## src/rtl/serial_subtractor.sv

```systemverilog
// Bit-serial WIDTH-bit subtractor: diff = A - B - bin, one bit per clock, LSB first.
// Define SERIAL_SUB_OVF_EN to add the signed-overflow output ovf.
module serial_subtractor #(
    parameter int WIDTH = 8
) (
    input  logic             clk,
    input  logic             rst,
    input  logic             start,
    input  logic [WIDTH-1:0] A,
    input  logic [WIDTH-1:0] B,
    input  logic             bin,
    output logic             busy,
    output logic             done,
    output logic [WIDTH-1:0] diff,
`ifdef SERIAL_SUB_OVF_EN
    output logic             ovf,
`endif
    output logic             bout
);

    localparam int CW = $clog2(WIDTH);
    localparam logic [CW-1:0] LAST = CW'(WIDTH - 1);

    typedef enum logic [1:0] {
        IDLE  = 2'd0,
        SHIFT = 2'd1,
        DONE  = 2'd2
    } state_t;

    state_t           state_q;
    logic [WIDTH-1:0] a_sr_q;
    logic [WIDTH-1:0] b_sr_q;
    logic             borrow_q;
    logic [CW-1:0]    cnt_q;
    logic             busy_q;
    logic             done_q;
    logic [WIDTH-1:0] diff_q;
    logic             bout_q;
`ifdef SERIAL_SUB_OVF_EN
    logic             a_msb_q;
    logic             b_msb_q;
    logic             ovf_q;
`endif

    logic             d_bit_d;
    logic             borrow_d;
    logic [WIDTH-1:0] diff_d;

    // Full-subtractor cell on the current LSBs and the held borrow.
    always_comb begin
        d_bit_d  = a_sr_q[0] ^ b_sr_q[0] ^ borrow_q;
        borrow_d = (~a_sr_q[0] & b_sr_q[0]) | (~(a_sr_q[0] ^ b_sr_q[0]) & borrow_q);
        diff_d   = {d_bit_d, diff_q[WIDTH-1:1]};
    end

    // Control FSM with operand/result registers.
    always_ff @(posedge clk or posedge rst) begin
        if (rst) begin
            state_q  <= IDLE;
            a_sr_q   <= '0;
            b_sr_q   <= '0;
            borrow_q <= 1'b0;
            cnt_q    <= '0;
            busy_q   <= 1'b0;
            done_q   <= 1'b0;
            diff_q   <= '0;
            bout_q   <= 1'b0;
`ifdef SERIAL_SUB_OVF_EN
            a_msb_q  <= 1'b0;
            b_msb_q  <= 1'b0;
            ovf_q    <= 1'b0;
`endif
        end else begin
            case (state_q)
                IDLE, DONE: begin
                    done_q <= 1'b0;
                    if (start) begin
                        a_sr_q   <= A;
                        b_sr_q   <= B;
                        borrow_q <= bin;
                        cnt_q    <= '0;
                        diff_q   <= '0;
                        bout_q   <= 1'b0;
                        busy_q   <= 1'b1;
                        state_q  <= SHIFT;
`ifdef SERIAL_SUB_OVF_EN
                        a_msb_q  <= A[WIDTH-1];
                        b_msb_q  <= B[WIDTH-1];
                        ovf_q    <= 1'b0;
`endif
                    end else begin
                        busy_q  <= 1'b0;
                        state_q <= IDLE;
                    end
                end
                SHIFT: begin
                    a_sr_q   <= {1'b0, a_sr_q[WIDTH-1:1]};
                    b_sr_q   <= {1'b0, b_sr_q[WIDTH-1:1]};
                    borrow_q <= borrow_d;
                    diff_q   <= diff_d;
                    cnt_q    <= cnt_q + CW'(1);
                    if (cnt_q == LAST) begin
                        // Last bit: d_bit_d becomes diff MSB, borrow_d is the word borrow-out.
                        bout_q  <= borrow_d;
                        busy_q  <= 1'b0;
                        done_q  <= 1'b1;
                        state_q <= DONE;
`ifdef SERIAL_SUB_OVF_EN
                        ovf_q   <= (a_msb_q ^ b_msb_q) & (d_bit_d ^ a_msb_q);
`endif
                    end else begin
                        state_q <= SHIFT;
                    end
                end
                default: begin
                    state_q <= IDLE;
                    busy_q  <= 1'b0;
                    done_q  <= 1'b0;
                end
            endcase
        end
    end

    assign busy = busy_q;
    assign done = done_q;
    assign diff = diff_q;
    assign bout = bout_q;
`ifdef SERIAL_SUB_OVF_EN
    assign ovf  = ovf_q;
`endif

endmodule

```

## config.mk

```make
export PLATFORM = asap7
export DESIGN_NAME = serial_subtractor
export DESIGN_NICKNAME = d
export VERILOG_FILES = /design/src/rtl/serial_subtractor.sv
export SDC_FILE = /design/constraint.sdc
export NUM_CORES = 1
export LEC_CHECK = 0
export ABC_CLOCK_PERIOD_IN_PS = 290
export BUFFER_PORTS_ARGS = -buffer_cell BUFx2_ASAP7_75t_R
export CAP_MARGIN = 0
export CORE_MARGIN = 3
export CORE_UTILIZATION = 50
export CORNER = WC
export CTS_CLUSTER_DIAMETER = 20
export DETAILED_ROUTE_END_ITERATION = 8
export HOLD_SLACK_MARGIN = 8.0
export PLACE_DENSITY = 0.87
export REMOVE_ABC_BUFFERS = 1
export SYNTH_ARGS = -nofsm -noshare
export SYNTH_HDL_FRONTEND = slang
export SYNTH_SLANG_ARGS = --single-unit
```

## constraint.sdc

```tcl
# times in ps, capacitances in fF
create_clock -name clk -period 290 [get_ports clk]
set_input_delay 14.5 -clock clk [delete_from_list [all_inputs] [get_ports clk]]
set_output_delay 14.5 -clock clk [all_outputs]
set_load 0.5 [all_outputs]
```

==> metrics.cfg <==
[run_status]
status = finished with violations
failed_checks = setup timing

[setup_path]
crit_slowest_cell = DFFASRHQNx1
critPathKind = reg -> reg
end_kind = flop
cp-start-kind = flop
crit_fanout = 19
cpLargestDelayFamily = flip-flops
cp_num_buf_inv = 1
max_stage_delay_ps = 126
required_ps = 338
worstPathArrival_ps = 371
worstPathCellList = NAND2x1 > OA21x2 > BUFx6f > OA31x2

[clock_network]
cts_buffers = 5
clkTransAtPathRegs_ps = 50
cts_root_buffer = BUFx2
cts_sinks = 33
clk_latency_ps = 78
cts.path.max_buffers = 2
cts.htree.levels = 2
cts_tree = done

[floorplanning]
die_h_um = 12.8
core-area_um2 = 43.7
die_area_um2 = 164
io_pins = 31
initial_core_util_pct = 53.2
row_count = 24
dieWidth_um = 12.8

[route]
via_per_inst = 6.35
post-route-drc-count = 0
drt_wl_total_um = 534
drt_pass1_iterations = 4
vias = 1874
initialDrtViolationCount = 63
wl_per_cell_um = 1.81
postRouteAntennaNets = 0

[sta]
slew_violations = 0
max_slew_margin_pct = 32.6
fmax_mhz = 3100
worst_pin_slew_ps = 216
setup_violations = 30
finalCritPeriodShare_pct = 111
period_needed_ps = 323
hold_viol = 0
rsz0062_at_grt = true
worst_slack_ps = -33.0
fin_skew_ps = 7.81

[grt]
grt-ovfl-total = 0
grt_pass1_vias = 1660
grt_usage_pct = 3.88
grt_max_degree = 34
grt_pass1_wl_um = 817

[layout]
syn_to_final_growth_pct = 33.6
layout_commonest_cell = BUFx2
drive_gt1_share_pct = 38.5
num_antenna_cells = 0
final_util_pct = 71.1
nets = 267
layout_common_cells = 73 x BUFx2, 33 x DFFASRHQNx1, 33 x TIEHIx1
instances_no_fill = 295

[power_and_ir_drop]
powerDensity_nw_per_um2 = 16200
finalPower_uw = 504
p_leak_nw = 267
ir_drop_v = 0.00404

[yosys]
postSynth.asyncResetShare_pct = 100
ys_seq_area_share_pct = 53.7
netlist_area_um2 = 23.3
syn_inst = 152
yosysUniqueCellTypes = 26
ys_warn_count = 1
avgSynthCellArea_um2 = 0.153
synth_top_flop_cell = DFFASRHQNx1
ys_ff_latch = 33

[job]
cap_violations = 0

[hold_path]
hp-class = in -> async

[placed_design]
io_buffers = 30
dp_hpwl_um = 376
place_congestion = 0.477
pre_cts_slack_ps = -18.7
dp.cells = 258

[worst reg2reg max path: cells and delay by family (launching register included)]
family | cells | stage delay (ps)
flops | 1 | 126
compound gates | 2 | 92
simple gates | 1 | 39
buf+inv | 1 | 37
[flip-flops by register name (all words and copies together), names as in the netlist]
register,cells
a_sr_q,8
b_sr_q,8
diff,8
cnt_q,3
state_q,2
borrow_q,1
bout,1
busy,1
done,1
[kinds of logic after synthesis]
family / share of synthesized area [%]
buf+inv: 14.0
other cells: 0.188
simple gates: 8.77
flops: 53.7
fa+ha+maj: 0.877
compound gates: 22.5
[final timing paths]
kind                             from        end  slack [ps]  depth (start not counted)
max                        state_q[0]   cnt_q[1]         -33                          4
max reg2reg                state_q[0]   cnt_q[1]         -33                          4
min in group clk                 B[4]  b_sr_q[4]          10                          4
min                               rst  b_sr_q[0]           9                          3
max in group asynchronous         rst    diff[3]         226                          3
min reg2reg                      done       done          84                          1
[per-stage QoR]
stage / area (µm²) / setup TNS [ps] / hold slack (ps)
after floorplan: 23.0 / -3358 / 23.5
after global placement: 28.0 / -138 / 58.0
after detailed placement: 28.0 / -411 / 59.2
after CTS: 30.6 / -355 / 8.97
after global routing: 31.1 / -834 / 8.16
final: 31.1 / -713 / 8.83
[where the power goes]
group | leakage, nW | internal, mW | switching [mW]
registers | 73.4 | 0.165 | 0.0194
clock network | 10.0 | 0.0265 | 0.0347
logic | 184 | 0.132 | 0.125
[timing repair]
item | in CTS | in global routing
pin swaps | 8 | 1
endpoints found under the hold margin | 53 | 4
setup buffers | 1 | 2
resized for setup | 6 | 4
setup endpoints to repair | 32 | 30
hold buffers | 22 | 4
[synth_stat cells (2+ instances only)]
master / number / area, µm²
AO31x2: 2 / 0.467
AO32x1: 11 / 1.28
NAND2x1: 2 / 0.175
AO221x1: 15 / 2.19
AND3x1: 16 / 1.40
DFFASRHQNx1: 33 / 12.5
OA21x2: 2 / 0.204
AO21x1: 2 / 0.175
OA31x2: 2 / 0.437
INVx2: 2 / 0.117
BUFx3: 3 / 0.262
INVx1: 33 / 1.44
BUFx2: 16 / 1.17
[cell type report]
cell class,instances,area (µm²)
clock buffer,7,0.612
inverter,35,1.57
clock inverter,1,0.0729
sequential,33,12.5
tap,48,1.40
multi-input combinational,62,7.54
fill,191,12.6
tie,33,1.44
timing repair buffer,76,5.96
[routing by layer]
| metal | up-vias | wire length (µm) | track usage (%) |
|---|---|---|---|
| M1 | 669 | - | - |
| M2 | 1020 | 166 | 7.60 |
| M3 | 149 | 271 | 7.78 |
| M4 | 36 | 60 | 1.26 |
| M5 | 0 | 35 | 2.24 |
| M6 | 0 | 0 | 0 |
| M7 | - | 0 | 0 |
Note: power is estimated with default switching activity, not from simulation.
